===== src/rtl/uart_axil_ctrl_pkg.sv =====
// Shared definitions for the UART Lite AXI4-Lite controller:
// register map, status bits, response codes and the controller state type.
package uart_axil_pkg;

    localparam logic [7:0] REG_RX_FIFO = 8'h0;
    localparam logic [7:0] REG_TX_FIFO = 8'h4;
    localparam logic [7:0] REG_STAT    = 8'h8;
    localparam logic [7:0] REG_CTRL    = 8'hC;

    localparam int unsigned STAT_RX_VALID = 0;
    localparam int unsigned STAT_TX_FULL  = 3;

    localparam logic [1:0] OKAY = 2'b00;

    typedef enum logic [3:0] {
        INIT_AW,
        INIT_B,
        IDLE,
        STAT_AR,
        STAT_R,
        TX_AW,
        TX_B,
        RX_AR,
        RX_R
    } state_e;

endpackage


===== src/rtl/uart_axil_ctrl_if.sv =====
// AXI4-Lite bus bundle (no wstrb/prot) between the controller and the UART Lite IP.
interface uart_axil_ctrl_if #(
    parameter int unsigned ADDR_W = 4,
    parameter int unsigned DATA_W = 8
);
    logic [ADDR_W-1:0] awaddr;
    logic              awvalid;
    logic              awready;
    logic [DATA_W-1:0] wdata;
    logic              wvalid;
    logic              wready;
    logic [1:0]        bresp;
    logic              bvalid;
    logic              bready;
    logic [ADDR_W-1:0] araddr;
    logic              arvalid;
    logic              arready;
    logic [DATA_W-1:0] rdata;
    logic [1:0]        rresp;
    logic              rvalid;
    logic              rready;

    modport master (
        output awaddr, awvalid, input awready,
        output wdata, wvalid, input wready,
        input bresp, bvalid, output bready,
        output araddr, arvalid, input arready,
        input rdata, rresp, rvalid, output rready
    );

    modport slave (
        input awaddr, awvalid, output awready,
        input wdata, wvalid, output wready,
        output bresp, bvalid, input bready,
        input araddr, arvalid, output arready,
        output rdata, rresp, rvalid, input rready
    );
endinterface


===== src/rtl/uart_axil_ctrl_sync_fifo.sv =====
// Single-clock FIFO with extra-MSB pointers; head is the oldest entry.
module sync_fifo #(
    parameter int unsigned WIDTH = 8,
    parameter int unsigned DEPTH = 16
) (
    input  logic             clk,
    input  logic             rst,
    input  logic             push,
    input  logic             pop,
    input  logic [WIDTH-1:0] din,
    output logic             full,
    output logic             empty,
    output logic [WIDTH-1:0] head
);
    localparam int unsigned PTR_W = $clog2(DEPTH);

    logic [WIDTH-1:0] mem_q [DEPTH];
    logic [PTR_W:0]   wr_ptr_q, wr_ptr_d;
    logic [PTR_W:0]   rd_ptr_q, rd_ptr_d;
    logic             do_push, do_pop;

    always_comb begin
        empty    = (wr_ptr_q == rd_ptr_q);
        full     = (wr_ptr_q[PTR_W] != rd_ptr_q[PTR_W]) &&
                   (wr_ptr_q[PTR_W-1:0] == rd_ptr_q[PTR_W-1:0]);
        do_pop   = pop && !empty;
        // A pop in the same cycle frees the slot, so a full FIFO may still take a push.
        do_push  = push && (!full || do_pop);
        wr_ptr_d = do_push ? wr_ptr_q + (PTR_W+1)'(1) : wr_ptr_q;
        rd_ptr_d = do_pop  ? rd_ptr_q + (PTR_W+1)'(1) : rd_ptr_q;
        head     = mem_q[rd_ptr_q[PTR_W-1:0]];
    end

    always_ff @(posedge clk) begin
        if (rst) begin
            wr_ptr_q <= '0;
            rd_ptr_q <= '0;
        end else begin
            wr_ptr_q <= wr_ptr_d;
            rd_ptr_q <= rd_ptr_d;
        end
    end

    always_ff @(posedge clk) begin
        if (do_push) mem_q[wr_ptr_q[PTR_W-1:0]] <= din;
    end
endmodule


===== src/rtl/uart_axil_ctrl.sv =====
// AXI4-Lite master for the UART Lite IP: buffers TX bytes, polls STAT,
// writes TX_FIFO when space exists, and drains RX into a one-entry holding register.
module uart_axil_ctrl
    import uart_axil_pkg::*;
#(
    parameter int unsigned ADDR_W    = 4,
    parameter int unsigned DATA_W    = 8,
    parameter int unsigned TX_DEPTH  = 16,
    parameter logic [7:0]  CTRL_INIT = 8'h03,
    parameter int unsigned MAX_RETRY = 3,
    parameter int unsigned POLL_DIV  = 64
) (
    input  logic             clk,
    input  logic             rst,
    input  logic [7:0]       data,
    input  logic             valid,
    output logic             ready,
    output logic [7:0]       rx_data,
    output logic             rx_valid,
    input  logic             rx_ready,
    output logic             err,
    output logic [7:0]       err_cnt,
    uart_axil_ctrl_if.master axi
);
    localparam int unsigned RETRY_W = $clog2(MAX_RETRY + 2);
    localparam int unsigned POLL_W  = $clog2(POLL_DIV + 2);

    state_e             state_q, state_d;
    logic               aw_done_q, aw_done_d, w_done_q, w_done_d;
    logic               awvalid_q, awvalid_d, wvalid_q, wvalid_d, arvalid_q, arvalid_d;
    logic [RETRY_W-1:0] retry_q, retry_d;
    logic [POLL_W-1:0]  poll_q, poll_d;
    logic [7:0]         rx_data_q, rx_data_d;
    logic               rx_valid_q, rx_valid_d;
    logic               err_q, err_d;
    logic [7:0]         err_cnt_q, err_cnt_d;

    logic       fifo_push, fifo_pop, fifo_full, fifo_empty;
    logic [7:0] fifo_head;
    logic       resp_err, in_init;

    sync_fifo #(.WIDTH(8), .DEPTH(TX_DEPTH)) u_tx_fifo (
        .clk   (clk),
        .rst   (rst),
        .push  (fifo_push),
        .pop   (fifo_pop),
        .din   (data),
        .full  (fifo_full),
        .empty (fifo_empty),
        .head  (fifo_head)
    );

    assign in_init   = (state_q == INIT_AW) || (state_q == INIT_B);
    assign ready     = !in_init && !fifo_full;
    assign fifo_push = valid && ready;

    assign axi.awvalid = awvalid_q;
    assign axi.wvalid  = wvalid_q;
    assign axi.arvalid = arvalid_q;
    assign axi.bready  = (state_q == INIT_B) || (state_q == TX_B);
    assign axi.rready  = (state_q == STAT_R) || (state_q == RX_R);
    assign axi.awaddr  = (state_q == TX_AW) ? ADDR_W'(REG_TX_FIFO) : ADDR_W'(REG_CTRL);
    assign axi.wdata   = (state_q == TX_AW) ? DATA_W'(fifo_head) : DATA_W'(CTRL_INIT);
    assign axi.araddr  = (state_q == RX_AR) ? ADDR_W'(REG_RX_FIFO) : ADDR_W'(REG_STAT);

    assign rx_data  = rx_data_q;
    assign rx_valid = rx_valid_q;
    assign err      = err_q;
    assign err_cnt  = err_cnt_q;

    always_comb begin
        state_d    = state_q;
        aw_done_d  = aw_done_q;
        w_done_d   = w_done_q;
        awvalid_d  = awvalid_q;
        wvalid_d   = wvalid_q;
        arvalid_d  = arvalid_q;
        retry_d    = retry_q;
        poll_d     = poll_q;
        rx_data_d  = rx_data_q;
        rx_valid_d = rx_valid_q && !rx_ready;
        err_d      = 1'b0;
        err_cnt_d  = err_cnt_q;
        fifo_pop   = 1'b0;
        resp_err   = 1'b0;

        unique case (state_q)
            INIT_AW, TX_AW: begin
                // AW and W complete independently; each valid stays up until its own handshake.
                aw_done_d = aw_done_q || (awvalid_q && axi.awready);
                w_done_d  = w_done_q  || (wvalid_q && axi.wready);
                awvalid_d = !aw_done_d;
                wvalid_d  = !w_done_d;
                if (aw_done_d && w_done_d) begin
                    aw_done_d = 1'b0;
                    w_done_d  = 1'b0;
                    state_d   = (state_q == INIT_AW) ? INIT_B : TX_B;
                end
            end
            INIT_B, TX_B: begin
                if (axi.bvalid) begin
                    if (axi.bresp == OKAY) begin
                        retry_d  = '0;
                        fifo_pop = (state_q == TX_B);
                        state_d  = IDLE;
                    end else begin
                        resp_err = 1'b1;
                        state_d  = (state_q == INIT_B) ? INIT_AW : TX_AW;
                    end
                end
            end
            IDLE: begin
                if (poll_q != '0) poll_d = poll_q - POLL_W'(1);
                if (!fifo_empty || (POLL_DIV != 0 && poll_q == '0 && !rx_valid_q)) begin
                    poll_d  = POLL_W'(POLL_DIV);
                    state_d = STAT_AR;
                end
            end
            STAT_AR, RX_AR: begin
                arvalid_d = 1'b1;
                if (arvalid_q && axi.arready) begin
                    arvalid_d = 1'b0;
                    state_d   = (state_q == STAT_AR) ? STAT_R : RX_R;
                end
            end
            STAT_R: begin
                if (axi.rvalid) begin
                    if (axi.rresp == OKAY) begin
                        retry_d = '0;
                        if (axi.rdata[STAT_RX_VALID] && !rx_valid_q)
                            state_d = RX_AR;
                        else if (!fifo_empty && !axi.rdata[STAT_TX_FULL])
                            state_d = TX_AW;
                        else
                            state_d = IDLE;
                    end else begin
                        resp_err = 1'b1;
                        state_d  = STAT_AR;
                    end
                end
            end
            RX_R: begin
                if (axi.rvalid) begin
                    if (axi.rresp == OKAY) begin
                        retry_d    = '0;
                        rx_data_d  = axi.rdata[7:0];
                        rx_valid_d = 1'b1;
                        state_d    = IDLE;
                    end else begin
                        resp_err = 1'b1;
                        state_d  = RX_AR;
                    end
                end
            end
            default: state_d = INIT_AW;
        endcase

        // All response states share one retry budget; exhausting it drops the transaction.
        if (resp_err) begin
            if (retry_q == RETRY_W'(MAX_RETRY)) begin
                retry_d   = '0;
                err_d     = 1'b1;
                err_cnt_d = (err_cnt_q == 8'hFF) ? err_cnt_q : err_cnt_q + 8'd1;
                fifo_pop  = (state_q == TX_B);
                state_d   = IDLE;
            end else begin
                retry_d = retry_q + RETRY_W'(1);
            end
        end
    end

    always_ff @(posedge clk) begin
        if (rst) begin
            state_q    <= INIT_AW;
            aw_done_q  <= 1'b0;
            w_done_q   <= 1'b0;
            awvalid_q  <= 1'b0;
            wvalid_q   <= 1'b0;
            arvalid_q  <= 1'b0;
            retry_q    <= '0;
            poll_q     <= POLL_W'(POLL_DIV);
            rx_data_q  <= '0;
            rx_valid_q <= 1'b0;
            err_q      <= 1'b0;
            err_cnt_q  <= '0;
        end else begin
            state_q    <= state_d;
            aw_done_q  <= aw_done_d;
            w_done_q   <= w_done_d;
            awvalid_q  <= awvalid_d;
            wvalid_q   <= wvalid_d;
            arvalid_q  <= arvalid_d;
            retry_q    <= retry_d;
            poll_q     <= poll_d;
            rx_data_q  <= rx_data_d;
            rx_valid_q <= rx_valid_d;
            err_q      <= err_d;
            err_cnt_q  <= err_cnt_d;
        end
    end
endmodule

===== src/flat_wrapper.sv =====
// flat-port wrapper written by rule: the top's interface ports become plain ports
module uart_axil_ctrl_flat import uart_axil_pkg::*;
#(
    parameter int unsigned ADDR_W    = 4,
    parameter int unsigned DATA_W    = 8,
    parameter int unsigned TX_DEPTH  = 16,
    parameter logic [7:0]  CTRL_INIT = 8'h03,
    parameter int unsigned MAX_RETRY = 3,
    parameter int unsigned POLL_DIV  = 64
)
  (clk, rst, data, valid, ready, rx_data, rx_valid, rx_ready, err, err_cnt, axi_awaddr, axi_awvalid, axi_awready, axi_wdata, axi_wvalid, axi_wready, axi_bresp, axi_bvalid, axi_bready, axi_araddr, axi_arvalid, axi_arready, axi_rdata, axi_rresp, axi_rvalid, axi_rready);
  uart_axil_ctrl_if #(.ADDR_W(ADDR_W), .DATA_W(DATA_W)) axi_i ();
  input  logic clk;
  input  logic rst;
  input  logic [7:0] data;
  input  logic valid;
  output logic ready;
  output logic [7:0] rx_data;
  output logic rx_valid;
  input  logic rx_ready;
  output logic err;
  output logic [7:0] err_cnt;
  output wire logic [$bits(axi_i.awaddr)-1:0] axi_awaddr;
  output wire logic [$bits(axi_i.awvalid)-1:0] axi_awvalid;
  input wire logic [$bits(axi_i.awready)-1:0] axi_awready;
  output wire logic [$bits(axi_i.wdata)-1:0] axi_wdata;
  output wire logic [$bits(axi_i.wvalid)-1:0] axi_wvalid;
  input wire logic [$bits(axi_i.wready)-1:0] axi_wready;
  input wire logic [$bits(axi_i.bresp)-1:0] axi_bresp;
  input wire logic [$bits(axi_i.bvalid)-1:0] axi_bvalid;
  output wire logic [$bits(axi_i.bready)-1:0] axi_bready;
  output wire logic [$bits(axi_i.araddr)-1:0] axi_araddr;
  output wire logic [$bits(axi_i.arvalid)-1:0] axi_arvalid;
  input wire logic [$bits(axi_i.arready)-1:0] axi_arready;
  input wire logic [$bits(axi_i.rdata)-1:0] axi_rdata;
  input wire logic [$bits(axi_i.rresp)-1:0] axi_rresp;
  input wire logic [$bits(axi_i.rvalid)-1:0] axi_rvalid;
  output wire logic [$bits(axi_i.rready)-1:0] axi_rready;
  assign axi_awaddr = axi_i.awaddr;
  assign axi_awvalid = axi_i.awvalid;
  assign axi_i.awready = axi_awready;
  assign axi_wdata = axi_i.wdata;
  assign axi_wvalid = axi_i.wvalid;
  assign axi_i.wready = axi_wready;
  assign axi_i.bresp = axi_bresp;
  assign axi_i.bvalid = axi_bvalid;
  assign axi_bready = axi_i.bready;
  assign axi_araddr = axi_i.araddr;
  assign axi_arvalid = axi_i.arvalid;
  assign axi_i.arready = axi_arready;
  assign axi_i.rdata = axi_rdata;
  assign axi_i.rresp = axi_rresp;
  assign axi_i.rvalid = axi_rvalid;
  assign axi_rready = axi_i.rready;
  uart_axil_ctrl #(.ADDR_W(ADDR_W), .DATA_W(DATA_W), .TX_DEPTH(TX_DEPTH), .CTRL_INIT(CTRL_INIT), .MAX_RETRY(MAX_RETRY), .POLL_DIV(POLL_DIV)) u_core (.clk(clk), .rst(rst), .data(data), .valid(valid), .ready(ready), .rx_data(rx_data), .rx_valid(rx_valid), .rx_ready(rx_ready), .err(err), .err_cnt(err_cnt), .axi(axi_i));
endmodule

===== config.mk =====
export PLATFORM = ihp-sg13g2
export DESIGN_NAME = uart_axil_ctrl_flat
export DESIGN_NICKNAME = d
export VERILOG_FILES = /design/src/rtl/uart_axil_ctrl_pkg.sv /design/src/rtl/uart_axil_ctrl_if.sv /design/src/rtl/uart_axil_ctrl_sync_fifo.sv /design/src/rtl/uart_axil_ctrl.sv /design/src/flat_wrapper.sv
export SDC_FILE = /design/constraint.sdc
export NUM_CORES = 1
export LEC_CHECK = 0
export BUFFER_PORTS_ARGS = -buffer_cell sg13g2_buf_2
export CAP_MARGIN = 20
export CORE_MARGIN = 20
export CORE_UTILIZATION = 50
export DETAILED_ROUTE_END_ITERATION = 10
export PLACE_DENSITY = 0.76
export SLEW_MARGIN = 10
export SYNTH_ARGS = -nofsm -noshare
export SYNTH_HDL_FRONTEND = slang
export SYNTH_HIERARCHICAL = 1
export SYNTH_SLANG_ARGS = --single-unit

===== constraint.sdc =====
create_clock -name clk -period 3.1 [get_ports clk]
set_clock_uncertainty 0.1 [all_clocks]
set_input_delay 0 -clock clk [delete_from_list [all_inputs] [get_ports clk]]
set_output_delay 0 -clock clk [all_outputs]
set_load 0.005 [all_outputs]

After elaboration in Yosys (flattened, before gate mapping)

Memory sizes are Yosys's and may differ from the RTL's. A register that Yosys moved wholly into a read port is not among the register bits.
Cells that the tools add are included.

Register bits: 47
Latch bits: 0
RAM bits: 128
ROM bits: 0
Input port bits: 29
Output and inout bits: 40
Word-level logic and storage cells: 133
Memories kept: 1

Add/subtract/negate cells: 5
Multiply operators: 0
Divide/modulo/power cells: 0
Magnitude comparators: 0
Equal/unequal tests: 17
Shift operators: 0
Muxes and demuxes: 50
Bitwise gates (word level): 2
Reduce and logical (&&, ||, !) cells: 44

Memories:

| name                   | words | bits a word | rd ports | clocked after memory_dff | write ports | RTL line                       | text |
|---|---|---|---|---|---|---|---|
| u_core.u_tx_fifo.mem_q | 16    | 8           | 1        | 1                        | 1           | uart_axil_ctrl_sync_fifo.sv:17 | `logic [WIDTH-1:0] mem_q [DEPTH];` |

Operators by type and width:

| cell                  | number |
|---|---|
| $mux W4               | 16 |
| $mux W3               | 10 |
| $pmux W4 S6           | 1 |
| $mux W1               | 18 |
| $eq A4 B3 Y1 const B  | 4 |
| $mux W7               | 2 |
| $logic_and A1 B1 Y1   | 13 |
| $add A5 B1 Y5 const B | 2 |
| $reduce_or A2 Y1      | 5 |
| $ne A3 B1 Y1 const B  | 3 |
| $add A8 B1 Y8 const B | 1 |
| $eq A4 B2 Y1 const B  | 2 |
| $eq A8 B8 Y1 const B  | 1 |
| $logic_not A1 Y1      | 8 |
| $mux W8               | 1 |
| $logic_not A7 Y1      | 1 |
| $logic_or A1 B1 Y1    | 7 |
| $reduce_bool A7 Y1    | 1 |
| $sub A7 B1 Y7 const B | 1 |
| $pmux W3 S2           | 1 |
| $reduce_and A3 Y1     | 2 |
| $eq A5 B5 Y1          | 1 |
| $reduce_and A5 Y1     | 1 |
| $eq A4 B1 Y1 const B  | 1 |
| 13 further kinds      | 15 |

Longest topological paths before layout

Gate-level depths: netlist (run 1).

Depth after elaboration: 11
Depth in mapped cells: 13
Gate-level depth less buffers: 9

Hierarchy

Netlist (run 1), hierarchy kept.

Modules (own cells, without submodules):

| module         | instances | cells each | area each (um^2) | seq. area each (um^2) |
|---|---|---|---|---|
| sync_fifo      | 1         | 494        | 12,580.4         | 6,956.4 |
| uart_axil_ctrl | 1         | 285        | 4,178.4          | 1,812.6 |

Worst setup path after synthesis (run 1)

Ideal clock, no wire load.

Path kind: register to register
From: reg u_core.u_tx_fifo.rd_ptr_q[1]
To: mem u_core.u_tx_fifo.mem_q[15][0]
Setup time: 122 ps
Arrival: 1,513 ps
Data required time: 2,878 ps
Setup slack: 1,364 ps
Stages on the path, launching flop included: 14
Path buffers: 4
Period minus slack after synthesis: 1,736 ps
Path through: dfrbpq_1 > buf_8 > xnor2_1 > nand4_1 > buf_1 > nor2_1 > a21oi_1 > and2_1 > and2_1 > buf_1 > nand4_1 > a21oi_2 > buf_4 > mux2_1

Longest elaborated chain between the ends: 8
Elaborated cells on any way between the ends: 12
Those cells by class: 2 x eq/ne; 2 x mux; 8 x reduce/logical

Ends and longest elaborated chain:

| what                          | RTL line                       | text |
|---|---|---|
| start: declaration            | uart_axil_ctrl_sync_fifo.sv:19 | `logic [PTR_W:0] rd_ptr_q, rd_ptr_d;` |
| start signal: assignment      | uart_axil_ctrl_sync_fifo.sv:40 | `rd_ptr_q <= rd_ptr_d;` |
| $eq A4 B4 Y1                  | uart_axil_ctrl_sync_fifo.sv:25 | `(wr_ptr_q[PTR_W-1:0] == rd_ptr_q[PTR_W-1:0]);` |
| $logic_and A1 B1 Y1           | uart_axil_ctrl_sync_fifo.sv:24 | `full = (wr_ptr_q[PTR_W] != rd_ptr_q[PTR_W]) &&` |
| via u_core.fifo_full          | uart_axil_ctrl.sv:38           | `logic fifo_push, fifo_pop, fifo_full, fifo_empty;` |
| $logic_not A1 Y1              | uart_axil_ctrl.sv:54           | `assign ready = !in_init && !fifo_full;` |
| $logic_and A1 B1 Y1           | uart_axil_ctrl.sv:54           |  |
| via ready                     | flat_wrapper.sv:17             | `output logic ready;` |
| $logic_and A1 B1 Y1           | uart_axil_ctrl.sv:55           | `assign fifo_push = valid && ready;` |
| via u_core.fifo_push          | uart_axil_ctrl.sv:38           |  |
| $logic_and A1 B1 Y1           | uart_axil_ctrl_sync_fifo.sv:28 | `do_push = push && (!full \|\| do_pop);` |
| $mux W1                       | uart_axil_ctrl_sync_fifo.sv:45 | `if (do_push) mem_q[wr_ptr_q[PTR_W-1:0]] <= din;` |
| $mux W1 (not written as such) | uart_axil_ctrl_sync_fifo.sv:45 |  |
| end: declaration              | uart_axil_ctrl_sync_fifo.sv:17 |  |

The timed path passes the listed nets, and every way through them passes these cells.

Final worst setup path (run 1)

From: reg u_core.u_tx_fifo.rd_ptr_q[1]
To: reg u_core.state_q[2]

Longest elaborated chain between the ends: 10
Elaborated cells on any way between the ends: 12
Those cells by class: 1 x eq/ne; 8 x mux; 3 x reduce/logical

Ends and longest elaborated chain:

| what                   | RTL line                                     | text |
|---|---|---|
| $eq A5 B5 Y1 *         | uart_axil_ctrl_sync_fifo.sv:23               | `empty = (wr_ptr_q == rd_ptr_q);` |
| via u_core.fifo_empty  | uart_axil_ctrl.sv:38                         |  |
| $logic_not A1 Y1 *     | uart_axil_ctrl.sv:114, uart_axil_ctrl.sv:132 |  |
| $logic_and A1 B1 Y1    | uart_axil_ctrl.sv:132                        | `else if (!fifo_empty && !axi.rdata[STAT_TX_FULL])` |
| $mux W3                | uart_axil_ctrl.sv:132                        |  |
| $mux W4                | uart_axil_ctrl.sv:130                        | `if (axi.rdata[STAT_RX_VALID] && !rx_valid_q)` |
| $mux W4                | uart_axil_ctrl.sv:128                        | `if (axi.rresp == OKAY) begin` |
| $mux W4                | uart_axil_ctrl.sv:127                        | `if (axi.rvalid) begin` |
| $pmux W4 S6 *          | uart_axil_ctrl.sv:87                         | `unique case (state_q)` |
| $mux W4                | uart_axil_ctrl.sv:160                        | `if (retry_q == RETRY_W'(MAX_RETRY)) begin` |
| $mux W4 *              | uart_axil_ctrl.sv:159                        | `if (resp_err) begin` |
| end signal: assignment | uart_axil_ctrl.sv:187                        | `state_q <= state_d;` |
| end: declaration       | uart_axil_ctrl.sv:28                         | `state_e state_q, state_d;` |

The timed path passes the listed nets; every way through them passes the cells marked *.
A chain may end at the register's enable or synchronous reset.

==> results.py, run 1 <==
metrics = {
    "timing": {
        "drv_fanout": 1,
        "setup_viol": 0,
        "holdWs_ns": 0.0552,
        "finalSetupTns_ns": 0,
        "fmax_mhz": 395,
        "worstMarginPinSlew_ns": 0.523,
        "period_share": 0.816,
        "slew_viol_final": 0,
        "finalHoldViolations": 0,
        "relSlewSlack": 0.792,
        "min_period_ns": 2.53,
        "rsz0062_at_grt": "no",
    },
    "pwr": {
        "vdd_drop_max_v": 0.00765,
        "power_density_mw_per_mm2": 290,
        "power.leakage_nw": 901,
    },
    "die": {
        "core_area_mm2": 0.0325,
        "initial_utilization": 0.516,
        "pin_count": 69,
        "num_rows": 47,
        "n_tap_cell": 0,
        "dieArea_mm2": 0.0498,
        "die_x_um": 223,
        "die_h_um": 223,
    },
    "worst_setup_path": {
        "critPathMaxStageDelay_ns": 0.41,
        "reg2regPathDepth": 10,
        "crit_path_end": "u_core/state_q[2]",
        "reg2reg_to": "u_core/state_q[2]",
        "slowest_stage": "dlygate4sd3_1",
        "required_ns": 3.24,
        "reg2reg_setup_slack_ns": 0.57,
        "worstPathArrival_ns": 2.67,
        "critPathCaptureType": "register",
        "critical_path.max_fanout": 7,
        "crit_chain": "xnor2_1, nand4_1, nor2_1, nor2_1, nor2b_1, o21ai_1, dlygate4sd3_1, a221oi_1, dlygate4sd3_1, nor3_1",
        "crit_start": "u_core/u_tx_fifo/rd_ptr_q[1]",
        "r2r_start": "u_core/u_tx_fifo/rd_ptr_q[1]",
        "critPathLaunchType": "register",
        "criticalPathCategory": "register to register",
    },
    "clock_network": {
        "ctsResizeCount": 0,
        "cts.reportedPaths.clkPinSlew_ns": 0.03,
        "cts_buffer_depth": 3,
        "clock_sinks": 179,
        "cts_buffers": 49,
        "postCtsSetupRepairBufs": 0,
        "cts-root-buf": "buf_8",
        "cts_tree": "built",
        "clk_latency_ns": 0.38,
        "holdBufCountCts": 44,
        "htree_levels": 5,
    },
    "synthesis": {
        "synth_area_leader_cell": "dfrbpq_1",
        "syn_inst": 779,
        "yosys_warnings": 5,
        "synth_area_mm2": 0.0168,
        "syn_area_per_cell_um2": 21.5,
        "synthTopCellsByCount": "dfrbpq_1 (179), mux2_1 (143), buf_1 (43), nor2_1 (41), nand2_1 (40)",
        "yosys.cell_count.top_type": "dfrbpq_1",
        "synth_cell_type_count": 38,
        "ys.flop_type": "dfrbpq_1",
        "ys_seq_area_frac": 0.523,
        "ys_ff_latch": 179,
        "synthTopCellsByArea": "dfrbpq_1 (52%), mux2_1 (15%), mux4_1 (7.3%)",
        "synth_top_area_share": 0.523,
    },
    "grt": {
        "grt_antenna_before_repair": 0,
        "grt_pass1_vias": 6893,
        "gr-total-overflow": 0,
        "grt_max_degree": 17,
        "track_usage": 0.0828,
        "grt_pass1_wl_um": 47500,
    },
    "route": {
        "vias": 6503,
        "drc": 0,
        "dr.pass1.iters": 4,
        "drt_iter0_markers": 309,
        "routed_wl_um": 30000,
        "vias_per_cell": 5.89,
        "drtAntennaViolNets": 0,
        "wl_per_cell_um": 27.2,
    },
    "run": {
        "drv_cap": 0,
    },
    "cells_and_area": {
        "areaGrowthSynthToFinish_pct": 21.7,
        "diodes": 0,
        "seqCellArea_mm2": 0.00877,
        "finalInstanceArea_mm2": 0.0204,
        "fin_nets": 1122,
        "multi_input_comb_area_mm2": 0.00696,
        "drive_above_1_share": 0.119,
        "fillers": 1501,
    },
    "placed_design": {
        "gp_congestion": 0.509,
        "placed_area_mm2": 0.0181,
        "port_buffers": 62,
        "hpwlAfterDp_um": 21000,
    },
    "status": {
        "violations": "max-fanout violations",
        "status": "complete, but fails checks",
    },
    "min_path": {
        "min_from": "axi_bresp[1]",
        "hp-class": "primary input to register",
    },
}
[layer usage]
layer,track usage,vias up,wire (um)
Metal2,0.214,2972,16600
Metal3,0.126,129,12700
Metal5,0,-,0
Metal4,0.000890,0,743
Metal1,-,3402,-
[cells by family (layout without fill, tap and decap cells)]
kind of cell           Yosys count  in the layout  synth area share
AND/OR/NAND/NOR                231            231             0.123
flip-flops                     179            179             0.523
multiplexers                   176            176             0.229
buffers and inverters           94            237            0.0600
AO/OA/AOI/OAI                   88             88            0.0569
XOR/XNOR                         8              8           0.00693
other                            3            185           0.00130
[cell type report]
class	count	area share
clock buffer	49	0.0737
clock inverter	13	0.00347
inverter	17	0.00454
multi-input combinational	503	0.341
sequential	179	0.430
tie	185	0.0658
timing repair buffer	158	0.0814
[report_power, final]
part	total (W)	switching, W	internal, W
Sequential	0.00323	0.0000312	0.00320
Combinational	0.000399	0.000221	0.000178
Clock	0.00229	0.000747	0.00154
Total	0.00592	0.000999	0.00492
[worst min path at each step]
stage	to	slack, ns	cells past startpoint
2_1_floorplan	u_core/rx_data[0]	0.006	2
3_3_place_gp	u_core/rx_data[2]	0.07	3
3_5_place_dp	u_core/rx_data[2]	0.08	3
4_1_cts	u_core/state_q[1]	0.03	6
5_1_grt	u_core/u_tx_fifo/mem_q[7][2]	0.08	3
6_report	u_core/state_q[1]	0.06	6
[sequential cells by signal, indices dropped and copies added, names as in the netlist, named ones only]
signal and flops:
u_core/rx_data 8, u_core/axi.wvalid 1, u_core/u_tx_fifo/wr_ptr_q 5, u_core/u_tx_fifo/mem_q 128, u_core/err 1, u_core/poll_q 7, u_core/rx_valid 1, u_core/err_cnt 8
u_core/u_tx_fifo/rd_ptr_q 5, u_core/axi.arvalid 1, u_core/aw_done_q 1, u_core/retry_q 3, u_core/axi.awvalid 1, u_core/w_done_q 1, u_core/state_q 4
[stage by stage]
stage                     setup WS [ns]  cells  power [W]   util
after floorplan                    1.36    961    0.00358      -
after global placement            0.848    998    0.00361  0.557
after detailed placement          0.760    998    0.00362  0.557
after CTS                         0.636   1104    0.00593  0.628
after global routing              0.442   1104    0.00608  0.628
final                             0.571   1104    0.00592  0.628
[critical path, delay by kind of cell, from the launching register on]
kind	cells	cell delay (ns)
AO/OA/AOI/OAI	2	0.22
flip-flops	1	0.25
XOR/XNOR	1	0.15
buffers and inverters	2	0.79
AND/OR/NAND/NOR	5	0.89
[cells in the final DEF, fill, tap and decap left out, drive strengths merged, types with 16 or more instances in the layout]
master	n
tiehi	180
dfrbpq	179
buf	163
mux2	144
dlygate4sd3	44
a21oi	44
nor2	43
nand2	40
nor2b	34
mux4	32
inv	30
nand3	30
and2	20
a22oi	19
nand4	16
Power figures use the tool's default switching activity.
==> run 2, diff against run 1 <==
--- a/config.mk
+++ b/config.mk
@@ -5,12 +5,13 @@
 export SDC_FILE = /design/constraint.sdc
 export NUM_CORES = 1
 export LEC_CHECK = 0
+export ABC_AREA = 1
 export BUFFER_PORTS_ARGS = -buffer_cell sg13g2_buf_2
 export CAP_MARGIN = 20
 export CORE_MARGIN = 20
 export CORE_UTILIZATION = 50
 export DETAILED_ROUTE_END_ITERATION = 10
-export PLACE_DENSITY = 0.76
+export PLACE_DENSITY = 0.78
 export SLEW_MARGIN = 10
 export SYNTH_ARGS = -nofsm -noshare
 export SYNTH_HDL_FRONTEND = slang
==> constraint.sdc (replaced) <==
create_clock -name clk -period 2 [get_ports clk]
set_clock_uncertainty 0.1 [all_clocks]
set_input_delay 0 -clock clk [delete_from_list [all_inputs] [get_ports clk]]
set_output_delay 0 -clock clk [all_outputs]
set_load 0.005 [all_outputs]
==> results.py, run 2 <==
metrics = {
    "status": {
        "status": "complete, but fails checks",
        "violations": "max-fanout violations",
    },
    "route": {
        "vias": 9099,
        "dr.pass1.iters": 5,
        "drtAntennaViolNets": 0,
        "drt_iter0_markers": 636,
        "drc": 0,
        "wl_per_cell_um": 22.8,
        "vias_per_cell": 5.54,
        "routed_wl_um": 37400,
    },
    "clock_network": {
        "clock_sinks": 179,
        "cts_buffers": 49,
        "cts-root-buf": "buf_8",
        "htree_levels": 5,
        "cts.reportedPaths.clkPinSlew_ns": 0.03,
        "cts_tree": "built",
        "cts_buffer_depth": 3,
        "clk_latency_ns": 0.38,
    },
    "placed_design": {
        "port_buffers": 62,
        "gp_congestion": 0.512,
        "placed_area_mm2": 0.0197,
        "hpwlAfterDp_um": 27000,
        "post-place-ws_ns": -0.0558,
    },
    "pwr": {
        "vdd_drop_max_v": 0.0185,
        "power_density_mw_per_mm2": 428,
        "power.leakage_nw": 996,
    },
    "cells_and_area": {
        "fillers": 1853,
        "final_cell_mix": "nand2_1 (341), tiehi (180), dfrbpq_1 (174)",
        "finalInstanceArea_mm2": 0.0226,
        "layout_commonest_cell": "nand2_1",
        "largest_reg_flops": 128,
        "drive_above_1_share": 0.208,
        "diodes": 0,
        "areaGrowthSynthToFinish_pct": 22.9,
        "fin_nets": 1660,
    },
    "worst_setup_path": {
        "critPathCaptureType": "register",
        "criticalPathCategory": "register to register",
        "critical_path.max_fanout": 7,
        "required_ns": 2.17,
        "critPathLaunchType": "register",
        "worstPathArrival_ns": 2.09,
    },
    "timing": {
        "drv_fanout": 1,
        "period_share": 0.962,
        "slew_viol_final": 0,
        "relSlewSlack": 0.842,
        "min_period_ns": 1.92,
        "setup_ws_ns": 0.0761,
        "finalHoldViolations": 0,
        "setup_viol": 0,
        "fmax_mhz": 520,
        "worstMarginPinSlew_ns": 0.397,
    },
    "synthesis": {
        "synthTopCellsByArea": "dfrbpq_1 (48%), nand2_1 (14%), nand2_2 (8.4%)",
        "ys.flop_type": "dfrbpq_1",
        "ys_ff_latch": 179,
        "syn_inst": 1262,
        "ys_seq_area_frac": 0.477,
        "synth_cell_type_count": 32,
        "yosys_warnings": 5,
        "synth_area_leader_cell": "dfrbpq_1",
        "yosys.cell_count.top_type": "nand2_1",
        "synthTopCellsByCount": "nand2_1 (345), dfrbpq_1 (179), nand2_2 (142), a21oi_1 (90), nand3_1 (90)",
        "synth_top_area_share": 0.477,
        "syn_area_per_cell_um2": 14.6,
        "synth_area_mm2": 0.0184,
    },
    "die": {
        "n_tap_cell": 0,
        "num_rows": 50,
        "dieArea_mm2": 0.0537,
        "die_x_um": 232,
        "die_h_um": 232,
        "pin_count": 69,
        "core_area_mm2": 0.0362,
        "initial_utilization": 0.508,
    },
    "grt": {
        "globalRoute.busiestLayer": "Metal2",
        "grt_max_degree": 17,
        "grt_antenna_before_repair": 0,
        "grt_pass1_wl_um": 57200,
        "grt_use_metal2": 0.230,
        "track_usage": 0.0893,
        "metal4_usage": 0.00283,
        "globalRoutemetal3Util": 0.135,
        "grt_pass1_vias": 8822,
        "gr-total-overflow": 0,
    },
    "min_path": {
        "hp-class": "primary input to register",
    },
    "run": {
        "drv_cap": 0,
    },
}
==> run 2: cell count changes after synthesis, moves of 13 or more <==
| cell | before | now |
|---|---|---|
| a21oi_1 | 32 | 90 |
| nand2_1 | 40 | 345 |
| a22oi_1 | 19 | 5 |
| o21ai_1 | 13 | 63 |
| mux4_1 | 32 | 0 |
| inv_1 | 17 | 88 |
| nand3_1 | 30 | 90 |
| buf_2 | 6 | 19 |
| nor2b_1 | 33 | 20 |
| mux2_1 | 143 | 0 |
| nand2_2 | 0 | 142 |
| buf_1 | 43 | 30 |
==> run 2: worst paths after layout <==
check | from | to | slack, ns | cells after the start
worst max-delay path | u_core/state_q[0] | u_core/rx_valid | 0.08 | 14
worst max register to register | u_core/state_q[0] | u_core/rx_valid | 0.08 | 14
worst min-delay path | rst | u_core/axi.wvalid | 0.07 | 3
worst min register to register | u_core/retry_q[2] | u_core/retry_q[2] | 0.18 | 1
==> run 2: worst max-delay path, stage by stage (launching register included) <==
cell	delay, ns
dfrbpq_2	0.22
nor2_2	0.09
nand3_1	0.13
buf_2	0.12
nor2_2	0.07
nand2_2	0.11
buf_1	0.10
buf_1	0.06
buf_1	0.06
buf_1	0.06
buf_1	0.07
buf_1	0.06
buf_1	0.07
a21oi_1	0.09
dlygate4sd3_1	0.39
==> run 2: metal layers <==
layer | wire, um | share of wire
Metal5 | 11 | 0.00029
Metal4 | 2150 | 0.057
Metal3 | 15700 | 0.42
Metal2 | 19600 | 0.52
==> run 2: cell type report <==
| cell class | count | area [um2] | share of cell area |
|---|---|---|---|
| flip-flops and latches | 179 | 8780 | 0.388 |
| multi-input cells | 892 | 7880 | 0.349 |
| repair buffers | 230 | 2490 | 0.110 |
| clock buffers | 49 | 1500 | 0.0666 |
| tie cells | 185 | 1340 | 0.0594 |
| inverters | 94 | 537 | 0.0238 |
| clock inverters | 13 | 70.8 | 0.00313 |
==> run 2: per-stage QoR <==
step	total power, W	hold slack [ns]	TNS, ns	cells	util
6_report	0.00967	0.0728	0	1642	0.624
5_1_grt	0.00995	0.0467	-1.26	1642	0.624
4_1_cts	0.00964	0.0397	-0.507	1612	0.610
3_5_place_dp	0.00601	0.0824	-1.09	1496	0.543
3_3_place_gp	0.00598	0.0750	0	1496	0.543
2_1_floorplan	0.00582	-0.0473	0	1444	-
==> run 2: kinds of logic after synthesis <==
kind of cell | after synthesis | share of synthesized area
DFF | 179 | 0.477
other | 3 | 0.00118
AOI/OAI and AO/OA | 160 | 0.0799
buffers and inverters | 188 | 0.0956
xor gates and xnor gates | 13 | 0.0103
and+or+nand+nor | 719 | 0.336
==> run 2: power by group <==
part / total (W) / internal [W] / switching, W
sequential: 0.00519 / 0.00511 / 0.0000827
clock: 0.00356 / 0.00239 / 0.00116
combinational: 0.000918 / 0.000400 / 0.000518
total: 0.00967 / 0.00790 / 0.00176
==> run 2: repair_timing <==
action / in CTS / in global routing
resized for setup: 0 / 30
pin swaps: 0 / 12
hold buffers: 43 / 0
setup buffers: 11 / 30
hold endpoints to repair: 157 / 0
endpoints found under the setup margin: 81 / 144
==> run 3, diff against run 2 <==
--- a/config.mk
+++ b/config.mk
@@ -11,7 +11,8 @@
 export CORE_MARGIN = 20
 export CORE_UTILIZATION = 50
 export DETAILED_ROUTE_END_ITERATION = 10
-export PLACE_DENSITY = 0.78
+export HOLD_SLACK_MARGIN = 0.02
+export PLACE_DENSITY = 0.74
 export SLEW_MARGIN = 10
 export SYNTH_ARGS = -nofsm -noshare
 export SYNTH_HDL_FRONTEND = slang
==> results.py, run 3 (same netlist as run 2, synthesis figures left out) <==
metrics = {
    "timing": {
        "setup_viol": 0,
        "min_period_ns": 1.83,
        "fmax_mhz": 545,
        "setup_ws_ns": 0.165,
        "finalHoldViolations": 0,
        "worstMarginPinSlew_ns": 0.380,
        "drv_fanout": 1,
        "relSlewSlack": 0.848,
        "finalSetupTns_ns": 0,
        "period_share": 0.917,
        "slew_viol_final": 0,
    },
    "worst_setup_path": {
        "worstPathArrival_ns": 1.99,
        "reg2regPathDepth": 16,
        "required_ns": 2.16,
        "criticalPathCategory": "register to register",
        "critical_path.max_fanout": 8,
        "critPathLaunchType": "register",
        "critPathCaptureType": "register",
    },
    "die": {
        "n_tap_cell": 0,
        "pin_count": 69,
        "num_rows": 50,
        "die_h_um": 232,
        "initial_utilization": 0.508,
        "dieArea_mm2": 0.0537,
        "die_x_um": 232,
        "core_area_mm2": 0.0362,
    },
    "pwr": {
        "power_density_mw_per_mm2": 434,
        "power.leakage_nw": 1000,
        "vdd_drop_max_v": 0.0330,
        "combPwrFrac": 0.090,
        "switching_share": 0.182,
        "clkPwrFrac": 0.371,
        "switchingPower_w": 0.00175,
        "p_int_w": 0.00788,
        "power.share.sequential": 0.539,
    },
    "cells_and_area": {
        "stdcell_count": 1620,
        "fin_nets": 1638,
        "drive_above_1_share": 0.194,
        "largest_reg_flops": 128,
        "diodes": 0,
        "multi_input_comb_area_mm2": 0.00784,
        "fillers": 1924,
        "areaGrowthSynthToFinish_pct": 20.6,
        "seqCellArea_mm2": 0.00877,
        "layout_commonest_cell": "nand2_1",
        "final_cell_mix": "nand2_1 (344), tiehi (180), dfrbpq_1 (177)",
    },
    "clock_network": {
        "cts_buffers": 49,
        "cts_tree": "built",
        "clock_sinks": 179,
        "cts_buffer_depth": 3,
        "cts-root-buf": "buf_8",
        "clk_latency_ns": 0.37,
        "cts.reportedPaths.clkPinSlew_ns": 0.03,
        "htree_levels": 5,
    },
    "placed_design": {
        "hpwlAfterDp_um": 27500,
        "post-place-ws_ns": -0.0759,
        "dp_cells": 1505,
        "gp_congestion": 0.502,
        "port_buffers": 62,
    },
    "min_path": {
        "min_path_cells": 7,
        "hp-class": "primary input to register",
    },
    "route": {
        "drt_iter0_markers": 523,
        "drtAntennaViolNets": 0,
        "dr.pass1.iters": 4,
        "vias_per_cell": 5.42,
        "drc": 0,
        "routed_wl_um": 37100,
        "wl_per_cell_um": 22.9,
        "vias": 8780,
    },
    "run": {
        "drv_cap": 0,
    },
    "grt": {
        "grt_pass1_wl_um": 58000,
        "grt_max_degree": 17,
        "track_usage": 0.0911,
        "grt_antenna_before_repair": 0,
        "grt_pass1_vias": 8724,
        "gr-total-overflow": 0,
    },
    "status": {
        "status": "complete, but fails checks",
        "violations": "max-fanout violations",
    },
}
[run 3: power by group through the flow]
stage / registers (W) / logic, W / clock network (W)
6_report: 0.00519 / 0.000865 / 0.00357
5_1_grt: 0.00521 / 0.000968 / 0.00378
4_1_cts: 0.00519 / 0.000849 / 0.00361
3_5_place_dp: 0.00523 / 0.000779 / 0
3_3_place_gp: 0.00523 / 0.000760 / 0
2_1_floorplan: 0.00521 / 0.000613 / 0
[run 3: worst max-delay path, cell delays in order, from the launching register on]
cell and delay [ns]:
dfrbpq_1 0.22, inv_2 0.06, nor2_2 0.07, nand2_1 0.07, nand2_1 0.07, nand2_2 0.08
nand2_2 0.06, nand2_2 0.05, a21oi_1 0.09, inv_1 0.05, nand3_1 0.06, buf_8 0.10
nand3_1 0.06, buf_1 0.16, nor2b_2 0.27, nand2_2 0.10, nand2_2 0.04
[run 3: stage by stage]
| stage | hold slack (ns) | util | cell area [um2] | power, W |
|---|---|---|---|---|
| after floorplan | -0.0473 | - | 19700 | 0.00582 |
| after global placement | 0.0769 | 0.545 | 19700 | 0.00599 |
| after detailed placement | 0.0852 | 0.545 | 19700 | 0.00601 |
| after CTS | 0.0214 | 0.608 | 22000 | 0.00965 |
| after global routing | 0.0456 | 0.613 | 22200 | 0.00995 |
| final | 0.0489 | 0.613 | 22200 | 0.00963 |
[run 3: layout make-up]
class,count,area share
Tie cell,185,0.0605
Sequential cell,179,0.396
Inverter,94,0.0243
Multi-Input combinational cell,892,0.354
Clock buffer,49,0.0678
Timing Repair Buffer,208,0.0948
Clock inverter,13,0.00319
[run 3: final timing paths]
kind | start | to | slack, ns
min reg2reg | u_core/rx_data[7] | u_core/rx_data[7] | 0.19
min | axi_rresp[0] | u_core/retry_q[0] | 0.05
max | u_core/state_q[2] | u_core/u_tx_fifo/mem_q[13][1] | 0.17
max reg2reg | u_core/state_q[2] | u_core/u_tx_fifo/mem_q[13][1] | 0.17
[run 3: per-layer routing]
| layer | GRT usage | vias up | routed length, um |
|---|---|---|---|
| Metal1 | - | 4635 | - |
| Metal2 | 0.234 | 3913 | 20000 |
| Metal3 | 0.141 | 232 | 15800 |
| Metal4 | 0.000323 | 0 | 1280 |
| Metal5 | 0 | - | 0 |
[run 3: timing repair]
item | CTS | global route
pin swaps | 4 | 1
setup endpoints to repair | 51 | 143
hold buffers | 36 | 0
setup buffers | 10 | 7
endpoints found under the hold margin | 149 | 0
gates resized for setup | 2 | 15
